[src/rtl/dsm_pkg.sv]
// Shared constants and width helper for the delta-sigma CIC decimator.
package dsm_pkg;

    localparam int unsigned CIC_ORDER     = 3;
    localparam int unsigned DEFAULT_DECIM = 64;
    localparam int unsigned DEFAULT_OUT_W = 16;

    // Number of decimated words hidden after reset while the comb delays fill.
    localparam logic [1:0]  WARM_WORDS    = 2'd2;

    // Register growth of a sinc3 with +/-1 input: sign + unit bit + 3*log2(R).
    function automatic int unsigned cic_width(input int unsigned decim);
        return 2 + CIC_ORDER * $clog2(decim);
    endfunction

endpackage

[src/rtl/cic_integrator.sv]
// One CIC integrator stage: modular W-bit accumulator with clock enable.
module cic_integrator
    import dsm_pkg::*;
#(
    parameter int unsigned W = cic_width(DEFAULT_DECIM)
) (
    input  logic         clk,
    input  logic         reset,
    input  logic         en,
    input  logic [W-1:0] din,
    output logic [W-1:0] acc
);

    // Accumulate only on accepted bits; wrap-around is intended.
    always_ff @(posedge clk or posedge reset) begin
        if (reset) begin
            acc <= '0;
        end else if (en) begin
            acc <= acc + din;
        end
    end

endmodule

[src/rtl/dsm_cic_decimator.sv]
// Third-order CIC decimator turning a 1-bit modulator stream into signed PCM.
module dsm_cic_decimator
    import dsm_pkg::*;
#(
    parameter int unsigned DECIM = DEFAULT_DECIM,
    parameter int unsigned OUT_W = DEFAULT_OUT_W
) (
    input  logic                    clk,
    input  logic                    reset,
    input  logic                    bit_in,
    input  logic                    bit_valid,
    output logic signed [OUT_W-1:0] pcm_out,
    output logic                    pcm_valid
);

    localparam int unsigned W     = cic_width(DECIM);
    localparam int unsigned LOG2  = $clog2(DECIM);
    localparam int unsigned SHIFT = CIC_ORDER * LOG2 - (OUT_W - 1);

    localparam logic signed [W-1:0] SAT_HI = W'((1 << (OUT_W - 1)) - 1);
    localparam logic signed [W-1:0] SAT_LO = ~SAT_HI;

    logic [W-1:0]        step;
    logic [W-1:0]        int1;
    logic [W-1:0]        int2;
    logic [W-1:0]        int3;
    logic [LOG2-1:0]     phase;
    logic                comb_due;
    logic signed [W-1:0] dly1;
    logic signed [W-1:0] dly2;
    logic signed [W-1:0] dly3;
    logic signed [W-1:0] comb1;
    logic signed [W-1:0] comb2;
    logic signed [W-1:0] comb3;
    logic signed [W-1:0] scaled;
    logic [OUT_W-1:0]    pcm_next;
    logic [1:0]          warm;

    // Map the modulator bit to +1 / -1 in W-bit two's complement.
    always_comb begin
        step = bit_in ? W'(1) : '1;
    end

    // Each stage sees the pre-edge value of the one before it.
    cic_integrator #(.W(W)) u_int1 (
        .clk   (clk),
        .reset (reset),
        .en    (bit_valid),
        .din   (step),
        .acc   (int1)
    );

    cic_integrator #(.W(W)) u_int2 (
        .clk   (clk),
        .reset (reset),
        .en    (bit_valid),
        .din   (int1),
        .acc   (int2)
    );

    cic_integrator #(.W(W)) u_int3 (
        .clk   (clk),
        .reset (reset),
        .en    (bit_valid),
        .din   (int2),
        .acc   (int3)
    );

    // Count accepted bits; the bit that wraps the phase schedules the combs.
    always_ff @(posedge clk or posedge reset) begin
        if (reset) begin
            phase    <= '0;
            comb_due <= 1'b0;
        end else begin
            comb_due <= bit_valid && (phase == '1);
            if (bit_valid) begin
                phase <= phase + LOG2'(1);
            end
        end
    end

    // Comb chain, output scaling and saturation.
    always_comb begin
        comb1  = $signed(int3) - dly1;
        comb2  = comb1 - dly2;
        comb3  = comb2 - dly3;
        scaled = comb3 >>> SHIFT;
        if (scaled > SAT_HI) begin
            pcm_next = SAT_HI[OUT_W-1:0];
        end else if (scaled < SAT_LO) begin
            pcm_next = SAT_LO[OUT_W-1:0];
        end else begin
            pcm_next = scaled[OUT_W-1:0];
        end
    end

    // Run the combs once per frame; pcm_out only moves on an unsuppressed word.
    always_ff @(posedge clk or posedge reset) begin
        if (reset) begin
            dly1      <= '0;
            dly2      <= '0;
            dly3      <= '0;
            warm      <= '0;
            pcm_out   <= '0;
            pcm_valid <= 1'b0;
        end else begin
            pcm_valid <= 1'b0;
            if (comb_due) begin
                dly1 <= $signed(int3);
                dly2 <= comb1;
                dly3 <= comb2;
                if (warm == WARM_WORDS) begin
                    pcm_out   <= $signed(pcm_next);
                    pcm_valid <= 1'b1;
                end else begin
                    warm <= warm + 2'd1;
                end
            end
        end
    end

endmodule
[config.mk]
export PLATFORM = asap7
export DESIGN_NAME = dsm_cic_decimator
export DESIGN_NICKNAME = d
export VERILOG_FILES = /design/src/rtl/dsm_pkg.sv /design/src/rtl/cic_integrator.sv /design/src/rtl/dsm_cic_decimator.sv
export SDC_FILE = /design/constraint.sdc
export NUM_CORES = 1
export LEC_CHECK = 0
export BUFFER_PORTS_ARGS = -buffer_cell BUFx4_ASAP7_75t_R
export CAP_MARGIN = 25
export CORE_ASPECT_RATIO = 1.5
export CORE_MARGIN = 1.2
export CORE_UTILIZATION = 45
export CORNER = TC
export DETAILED_ROUTE_END_ITERATION = 16
export PLACE_DENSITY = 0.66
export RECOVER_POWER = 50
export SYNTH_ARGS = -nofsm -noshare
export SYNTH_HDL_FRONTEND = slang
export SYNTH_SLANG_ARGS = --single-unit
[constraint.sdc]
# times in ps, capacitances in fF
create_clock -name clk -period 1150 [get_ports clk]
set_input_delay 230 -clock clk [delete_from_list [all_inputs] [get_ports clk]]
set_output_delay 230 -clock clk [all_outputs]
set_load 5 [all_outputs]
==> summary.txt, run 1 <==
Placement
  • DPL Wire Length: between 2 and 2.5 mm
  • Placed insts: 1680
  • IO Port Bufs: 20
  • Routability cong.: between 0.5 and 0.6
  • Cell Area, Placed: 202 sq um

Timing
  • Final slew viol count: ~150
  • Worst-Margin Slew: between 500 and 600 ps
  • Final setup fails: 0
  • Tcrit/Tclk final: 84.4%
  • Slew Limit Headroom: -75.0%
  • Hold Worst Slack: between 50 and 60 ps
  • FMAX: a little over 1 GHz
  • Total negative slack: 0 ps
  • Min cycle time layout: 971 ps
  • RSZ-0062 raised after global routing: no
  • Final Hold Fails: 0
  • Final Skew: about 9.7 ps

Clock tree
  • Post_cts resized: 0
  • CTS Buf Count: 17
  • CTS sink count: between 100 and 150
  • CTS H-tree lvls: 4
  • Postcts setup bufs: 0
  • Root buf cell: BUFx8
  • Later-pin clock latency in the skew report: ~83 ps
  • Hold Buf Count CTS: 0
  • Clock tree from TritonCTS: done
  • Maximum clock path buffer count: 2
  • Reg clk slew, reported paths: around 14 ps

Routing
  • M4 routed WL: 122 um
  • WL per Instance: roughly 1.9 um
  • Routed WL: between 3 and 4 mm
  • Iteration-0 DRC Markers: between 150 and 200
  • Drt via density: ~7.2
  • Routed vias: 12400
  • Detailed Routing Iterations Pass 1: 4
  • M3 wire length: approximately 1.9 mm
  • ANT nets after route: 0
  • WL M2: ~1.1 mm
  • DRC Markers: 0

Critical path
  • Critical Path Sink Type: flop
  • Worst r2r path cells: 23
  • Startpoint Class: flop
  • RR Startpoint: dly1[0]$_DFFE_PP0P_
  • Worst Setup Path Type: reg -> reg
  • Reg-to-reg setup timing slack: between 150 and 200 ps
  • RR Endpoint: pcm_out[3]$_DFFE_PP0P_
  • Worst setup path startpoint: dly1[0]$_DFFE_PP0P_
  • Critical Path AT: 1041 ps
  • Required time worst endpoint: approximately 1200 ps
  • Crit path max fanout: 15

Global route
  • GRT Overall Usage: under 10%
  • Total congestion overflow: 0
  • Global-route wire length before repair: 5.40 mm
  • Largest net degree at the start of global routing: between 80 and 90
  • Vias in the first global route: between 10000 and 15000

Die
  • Chip width: slightly below 20 um
  • I/O pin count: 21
  • Row count: a little over 90
  • DIE HEIGHT: about 28 um
  • Core region area: ~420 sq um
  • Initial Util: 45.8%
  • Die area: approximately 540 sq um

Layout
  • Design area: 209 sq um
  • Share of cells above drive strength 1: 41.8%
  • Synthesis-to-layout area growth: 7.69%
  • Commonest non-fill, non-tap cells in the layout: DFFASRHQNx1 (146), TIEHIx1 (146), XNOR2x2 (129), AND2x2 (110), INVx1 (107)
  • Antenna Cells: 0
  • Nets: 1533
  • Fin cells: roughly 1700

Outcome
  • Failing checks: max-capacitance violations, max-slew violations
  • Status: complete, but fails checks

Synthesis
  • Mapped Cells: approximately 1400
  • Synthesized flop and latch total: about 150
  • Post-synthesis sequential area ratio: around 28%
  • Syn avg cell area: about 0.14 sq um
  • Cell Area, Synth: ~190 sq um
  • Async set-or-reset flop fraction in the synthesized netlist: 100%
  • Post-synthesis cell type count: 56
  • Yosys warns: 1
  • Most used DFF post-synth: DFFASRHQNx1

Worst hold path
  • Worst hold-check path type: reg -> reg
  • Min-Delay Path Depth: 1
  • HP Start: dly2[19]$_DFFE_PP0P_
  • Hold path endpoint: dly2[19]$_DFFE_PP0P_

Flow run
  • Max-cap viol count: 1
==> cells in the mapped netlist, types with 3 or more instances <==
cell / number / area share (%)
OR5x1: 7 / 0.42
OR2x2: 30 / 1.4
DFFASRHQNx1: 146 / 28
AO211x2: 13 / 1.6
BUFx3: 7 / 0.32
AO22x1: 8 / 0.54
OA211x2: 28 / 1.7
XNOR2x2: 129 / 11
OR3x1: 30 / 1.4
AND4x1: 37 / 1.9
BUFx6f: 7 / 0.53
AO32x1: 10 / 0.60
AOI211x1: 15 / 1.4
AO21x2: 4 / 0.21
AND2x2: 110 / 5.0
AOI221x1: 3 / 0.32
INVx2: 7 / 0.21
NAND2x1: 100 / 4.5
AND5x1: 7 / 0.42
AO31x2: 7 / 0.84
OA31x2: 7 / 0.79
MAJx2: 86 / 5.8
NOR3x1: 5 / 0.41
INVx1: 107 / 2.4
AO21x1: 69 / 3.1
AOI21x1: 18 / 1.1
OR4x1: 35 / 1.8
AND3x1: 32 / 1.4
XOR2x2: 45 / 3.7
NOR2x1: 35 / 1.6
NAND3x1: 16 / 1.3
AO221x1: 16 / 1.2
OAI21x1: 15 / 0.90
XNOR2x1: 4 / 0.36
FAx1: 16 / 1.7
OAI22x1: 4 / 0.30
AOI22x1: 7 / 0.53
OA21x2: 97 / 5.1
BUFx2: 70 / 2.6
==> metrics by stage <==
step                      worst slack, ps  utilization, %
after floorplan                       273               -
after global placement                204            47.5
after detailed placement              187            47.5
after CTS                             180            49.3
after global routing                  141            49.3
final                                 179            49.3
==> how the worst max path moves through the flow <==
stage	depth (start not counted)	endpoint
2_1_floorplan	27	pcm_out[10]$_DFFE_PP0P_
3_3_place_gp	23	pcm_out[3]$_DFFE_PP0P_
3_5_place_dp	23	pcm_out[3]$_DFFE_PP0P_
4_1_cts	23	pcm_out[3]$_DFFE_PP0P_
5_1_grt	23	pcm_out[3]$_DFFE_PP0P_
6_report	23	pcm_out[3]$_DFFE_PP0P_
==> sequential cells by signal (all words and copies together), names as in the netlist <==
name / count
dly3: 20
dly1: 20
pcm_out: 16
pcm_valid: 1
phase: 6
u_int1.acc: 20
u_int2.acc: 20
dly2: 20
warm: 2
u_int3.acc: 20
comb_due: 1
==> critical path, stage by stage, from the launching register on <==
cell and delay (ps):
DFFASRHQNx1 73, INVx1 20, AND2x2 25, FAx1 54
INVx1 28, FAx1 37, INVx1 18, MAJx2 31
OR3x1 40, AOI21x1 18, OA31x2 38, OA21x2 47
AO221x1 49, AO21x2 28, AO21x1 21, MAJx2 23
INVx1 9, MAJx2 29, FAx1 99, XNOR2x2 53
AND2x2 24, OR4x1 96, MAJx2 59, OA21x2 24
==> kinds of logic (layout without fill, tap and decap cells) <==
logic type | after synthesis | count (layout) | synth area share [%]
simple gates | 450 | 450 | 22.1
compound gates | 330 | 330 | 20.8
buf+inv | 202 | 174 | 6.37
xor+xnor | 178 | 178 | 14.7
flops | 146 | 146 | 28.5
fa+ha+maj | 102 | 102 | 7.49
other cells | 1 | 146 | 0.0225
==> routing by layer <==
layer | track usage [%] | vias to the layer above | part of all wire [%]
M1 | - | 4919 | -
M2 | 14.2 | 7149 | 34
M3 | 18.5 | 294 | 60
M4 | 1.21 | 39 | 3.8
M5 | 1.81 | 0 | 1.7
M6 | 0 | 0 | 0
M7 | 0 | - | 0
==> final cells by class <==
class | instances | area (sq um)
inverters | 116 | 5.25
tie cells | 146 | 6.39
clock buffers | 18 | 5.51
fillers | 2164 | 215
well taps | 186 | 5.42
flip-flops and latches | 146 | 55.3
clock inverters | 14 | 2.27
multi-input cells | 1060 | 126
repair buffers | 26 | 2.49
Power of run 1 is not shown: default switching activity piles up to over one toggle a cycle in this logic, so the estimate is an artifact.
==> inputs of run 2 (changes only) <==
- ABC_AREA: not set -> 1
- clock period: 1150 -> 950 ps (I/O delays scaled with it)
==> summary.txt, run 2 <==
Global route
  • Global-route wire length before repair: around 5.8 mm
  • Largest net degree at the start of global routing: 89
  • Vias in the first global route: 12900
  • GRT Overall Usage: between 7 and 8%
  • Total congestion overflow: 0

Clock tree
  • Root buf cell: BUFx8
  • Postcts setup bufs: 0
  • Later-pin clock latency in the skew report: ~84 ps
  • Hold Buf Count CTS: 0
  • Post_cts resized: 0
  • CTS Buf Count: 17
  • Clock tree from TritonCTS: done
  • CTS H-tree lvls: 4
  • Reg clk slew, reported paths: 19 ps
  • Maximum clock path buffer count: 2
  • CTS sink count: between 100 and 150

Layout
  • Commonest non-fill, non-tap cells in the layout: NOR2x1 (254), INVx1 (241), AO21x1 (158), OAI21x1 (158)
  • Synthesis-to-layout area growth: 8.69%
  • Final core occ: approximately half
  • Leading cell type in the layout, fill and taps excluded: NOR2x1
  • Design area: roughly 220 sq um
  • Share of cells above drive strength 1: between 15 and 20%
  • Fill cells: between 2000 and 2500
  • Fin cells: approximately 2000
  • Nets: roughly 1800
  • Antenna Cells: 0

Placement
  • Cell Area, Placed: approximately 220 sq um
  • IO Port Bufs: 20
  • DPL Wire Length: around 2.7 mm
  • Routability cong.: approximately 0.53
  • Placed insts: between 1500 and 2000

Critical path
  • Required time worst endpoint: just over 1000 ps
  • Critical Path AT: between 900 and 1000 ps
  • Reg-to-reg setup timing slack: approximately 72 ps
  • Worst Setup Path Type: reg -> reg
  • Crit path max fanout: 13
  • Worst r2r path cells: 25
  • RR Startpoint: u_int3.acc[0]$_DFFE_PP0P_
  • Startpoint Class: flop
  • RR Endpoint: pcm_out[2]$_DFFE_PP0P_
  • Critical Path Sink Type: flop

Worst hold path
  • Worst hold-check path type: reg -> reg
  • HP Start: phase[5]$_DFFE_PP0P_
  • Hold path endpoint: comb_due$_DFF_PP0_
  • Min-Delay Path Depth: 1

Outcome
  • Failing checks: max-capacitance violations, max-slew violations
  • Status: complete, but fails checks

Routing
  • WL per Instance: roughly 1.7 um
  • Detailed Routing Iterations Pass 1: 4
  • Iteration-0 DRC Markers: 174
  • Drt via density: ~6.5
  • Routed vias: roughly 13000
  • DRC Markers: 0
  • ANT nets after route: 0
  • Routed WL: around 3.4 mm

Die
  • Core region area: 451 sq um
  • I/O pin count: 21
  • Chip width: roughly 20 um
  • Die area: 568 sq um
  • Initial Util: 45.7%
  • DIE HEIGHT: 28.6 um
  • Row count: 96

Synthesis
  • Syn avg cell area: roughly 0.12 sq um
  • Synth area leaders: DFFASRHQNx1 (27%), NOR2x1 (11%), OAI21x1 (9.0%)
  • Cell Area, Synth: a little over 200 sq um
  • Most used DFF post-synth: DFFASRHQNx1
  • Mapped Cells: ~1700
  • Yosys top cell by area: DFFASRHQNx1
  • Post-synthesis cell type count: 36
  • Synth cell count leaders: NOR2x1 (254), INVx1 (241), AO21x1 (158), OAI21x1 (158), DFFASRHQNx1 (146)
  • Yosys warns: 1
  • Synth top area share: about 27%
  • Async set-or-reset flop fraction in the synthesized netlist: between 90% and 100%
  • Synthesized flop and latch total: around 150
  • Post-synthesis sequential area ratio: between 20 and 30%
  • Top-count cell post-synth: NOR2x1

Timing
  • Slew Limit Headroom: -74.9%
  • Total negative slack: 0 ps
  • Min cycle time layout: approximately 900 ps
  • Tcrit/Tclk final: ~90%
  • Final Hold Fails: 0
  • FMAX: 1.14 GHz
  • Final slew viol count: 221
  • Worst-Margin Slew: between 500 and 600 ps
  • Final setup fails: 0
  • RSZ-0062 raised after global routing: no
  • Final Skew: ~11 ps

Flow run
  • Max-cap viol count: 1
## run 2: cell types whose count changed after synthesis, moves of 59 or more
cell and delta:
NOR2x1 +219, OAI21x1 +143, INVx1 +134, AOI21x1 +120, AO21x1 +89, XNOR2x2 -85, MAJx2 -75, AND2x2 -67
OA21x2 -59
## run 2: cell type report
class / count / area (sq um) / share of cell area (%)
clock buffers: 17 / 5.31 / 2.37
well taps: 192 / 5.60 / 2.50
clock inverters: 15 / 3.34 / 1.49
repair buffers: 27 / 2.60 / 1.16
flip-flops and latches: 146 / 55.3 / 24.7
inverters: 252 / 11.2 / 5.03
multi-input cells: 1217 / 134 / 59.9
tie cells: 146 / 6.39 / 2.85
## run 2: metrics by stage
step	worst slack, ps	hold WS, ps
2_1_floorplan	164	60.8
3_3_place_gp	82.4	62.7
3_5_place_dp	70.2	64.2
4_1_cts	69.9	63.5
5_1_grt	19.1	65.7
6_report	72.2	63.0
## run 2: worst max path at each step
stage / startpoint / endpoint / slack, ps / depth (start not counted)
floorplan: u_int3.acc[0]$_DFFE_PP0P_ / pcm_out[10]$_DFFE_PP0P_ / 164 / 28
global placement: u_int3.acc[0]$_DFFE_PP0P_ / pcm_out[2]$_DFFE_PP0P_ / 82 / 25
detailed placement: u_int3.acc[0]$_DFFE_PP0P_ / pcm_out[0]$_DFFE_PP0P_ / 70 / 27
CTS: u_int3.acc[0]$_DFFE_PP0P_ / pcm_out[2]$_DFFE_PP0P_ / 70 / 25
global route: u_int3.acc[0]$_DFFE_PP0P_ / pcm_out[1]$_DFFE_PP0P_ / 19 / 25
finish: u_int3.acc[0]$_DFFE_PP0P_ / pcm_out[2]$_DFFE_PP0P_ / 72 / 25
## run 2: cell families after synthesis
logic type / after synthesis / synth area share (%)
flops: 146 / 26.9
xor+xnor: 136 / 10.6
simple gates: 533 / 24.7
other cells: 1 / 0.0213
compound gates: 521 / 27.5
buf+inv: 318 / 8.03
fa+ha+maj: 27 / 2.29
## run 2: per-layer routing
layer  GRT usage [%]  up-vias  wire length (um)
M7                 0        -                 0
M6                 0        0                 0
M5              1.46        0                40
M4              1.08       25               109
M3              19.3      261              2090
M2              14.1     7416              1130
M1                 -     5450                 -
## run 2: worst max-delay path: stages (launching register included)
cell	delay, ps
DFFASRHQNx1	87
NAND2x1	33
INVx1	17
FAx1	85
INVx1	37
FAx1	45
MAJx2	40
OAI21x1	18
NOR2x1	16
OAI21x1	23
OAI21x1	26
AOI21x1	28
OAI21x1	24
AOI221x1	20
OA21x2	27
FAx1	67
XOR2x2	55
INVx1	19
OAI21x1	21
INVx1	15
OAI21x1	10
OAI21x1	15
NAND2x2	27
BUFx3	44
OAI21x1	24
OAI21x1	20
Power of run 2 is left out for the same reason.
==> inputs of run 3 (changes only) <==
- CORE_ASPECT_RATIO: 1.5 -> 0.7
==> summary.txt, run 3 (same netlist as run 2, synthesis figures left out) <==
Outcome
  • Status: complete, but fails checks
  • Failing checks: max-capacitance violations, max-slew violations

Timing
  • Final slew viol count: approximately 220
  • Final setup fails: 0
  • Worst-Margin Slew: 718 ps
  • Final Skew: about 8.3 ps
  • Final Hold Fails: 0
  • Min cycle time layout: slightly below 900 ps
  • FMAX: around 1.1 GHz
  • Slew Limit Headroom: -124%
  • Total negative slack: 0 ps
  • RSZ-0062 raised after global routing: no
  • Tcrit/Tclk final: 93.8%

Routing
  • Iteration-0 DRC Markers: 240
  • Routed vias: approximately 14000
  • DRC Markers: 0
  • WL per Instance: 1.80 um
  • ANT nets after route: 0
  • WL M2: 1.64 mm
  • Drt via density: about 7.0
  • M4 routed WL: between 200 and 300 um
  • Routed WL: about 3.6 mm
  • Detailed Routing Iterations Pass 1: 4
  • M3 wire length: between 1.5 and 2 mm

Die
  • I/O pin count: 21
  • Initial Util: 46.0%
  • DIE HEIGHT: 20.3 um
  • Die area: 567 sq um
  • Row count: 65
  • Core region area: around 450 sq um
  • Chip width: about 28 um

Critical path
  • Worst Path Buf+Inv: 6
  • Required time worst endpoint: about 1000 ps
  • Worst r2r path cells: 27
  • Critical Path Sink Type: flop
  • Cell mode on critical path: OAI21x1
  • Reg-to-reg setup timing slack: 59 ps
  • RR Endpoint: pcm_out[2]$_DFFE_PP0P_
  • Worst Setup Path Type: reg -> reg
  • Crit path max fanout: 14
  • CP peak stage delay: 86 ps
  • RR Startpoint: u_int3.acc[0]$_DFFE_PP0P_
  • CP max stage cell: DFFASRHQNx1
  • Startpoint Class: flop
  • Critical Path AT: between 900 and 1000 ps
  • Family with the most delay on the worst path: compound AO/OA/AOI/OAI gates

Placement
  • DPL Wire Length: between 2 and 3 mm
  • Routability cong.: roughly 0.56
  • IO Port Bufs: 20

Clock tree
  • Postcts setup bufs: 0
  • Maximum clock path buffer count: 2
  • Clock tree from TritonCTS: done
  • CTS H-tree lvls: 4
  • Root buf cell: BUFx8
  • CTS sink count: ~150
  • Hold Buf Count CTS: 0
  • Reg clk slew, reported paths: about 13 ps
  • CTS Buf Count: 17
  • Post_cts resized: 0
  • Later-pin clock latency in the skew report: a little over 80 ps

Layout
  • Nets: ~1800
  • Commonest non-fill, non-tap cells in the layout: NOR2x1 (254), INVx1 (241), AO21x1 (158), OAI21x1 (158)
  • Antenna Cells: 0
  • Leading cell type in the layout, fill and taps excluded: NOR2x1
  • Share of cells above drive strength 1: between 10% and 20%
  • Synthesis-to-layout area growth: 7.74%

Worst hold path
  • Hold path endpoint: comb_due$_DFF_PP0_
  • Min-Delay Path Depth: 1
  • HP Start: phase[5]$_DFFE_PP0P_
  • Worst hold-check path type: reg -> reg

Global route
  • Global-route wire length before repair: about 6.0 mm
  • Total congestion overflow: 0
  • Largest net degree at the start of global routing: 76
  • GRT Overall Usage: a little under 8%
  • Vias in the first global route: between 10000 and 15000

Flow run
  • Max-cap viol count: 1
run 3: final cells by class:
class,instances,area (sq um)
Clock inverter,12,1.81
Clock buffer,19,5.72
Tie cell,146,6.39
Timing Repair Buffer,27,2.60
Multi-Input combinational cell,1217,134
Inverter,252,11.2
Fill cell,2317,226
Tap cell,163,4.75
Sequential cell,146,55.3
run 3: worst max path at each step:
| stage | start | cells past startpoint | end |
|---|---|---|---|
| 6_report | u_int3.acc[0]$_DFFE_PP0P_ | 27 | pcm_out[2]$_DFFE_PP0P_ |
| 5_1_grt | u_int3.acc[0]$_DFFE_PP0P_ | 25 | pcm_out[2]$_DFFE_PP0P_ |
| 4_1_cts | u_int3.acc[0]$_DFFE_PP0P_ | 27 | pcm_out[2]$_DFFE_PP0P_ |
| 3_5_place_dp | u_int3.acc[0]$_DFFE_PP0P_ | 27 | pcm_out[2]$_DFFE_PP0P_ |
| 3_3_place_gp | u_int3.acc[0]$_DFFE_PP0P_ | 25 | pcm_out[2]$_DFFE_PP0P_ |
| 2_1_floorplan | u_int3.acc[0]$_DFFE_PP0P_ | 28 | pcm_out[10]$_DFFE_PP0P_ |
run 3: metrics by stage:
| step | hold WS (ps) | setup slack (ps) | util (%) | instances | cell area (sq um) |
|---|---|---|---|---|---|
| floorplan | 60.8 | 164 | - | 1827 | 212 |
| global placement | 63.7 | 77.6 | 47.9 | 1951 | 214 |
| detailed placement | 62.1 | 63.2 | 47.9 | 1951 | 214 |
| CTS | 63.8 | 61.1 | 49.6 | 1982 | 222 |
| global route | 66.7 | 21.6 | 49.6 | 1982 | 222 |
| finish | 63.2 | 58.8 | 49.6 | 1982 | 222 |
run 3: per-layer routing:
metal  part of all wire, %  vias to the layer above  global-route usage, %
M1                       -                     5449                      -
M2                      46                     7775                   21.1
M3                      45                      538                   14.2
M4                     7.1                       50                   1.31
M5                     1.4                        0                   1.45
M6                       0                        0                      0
M7                       0                        -                      0
Power of run 3 is left out for the same reason.
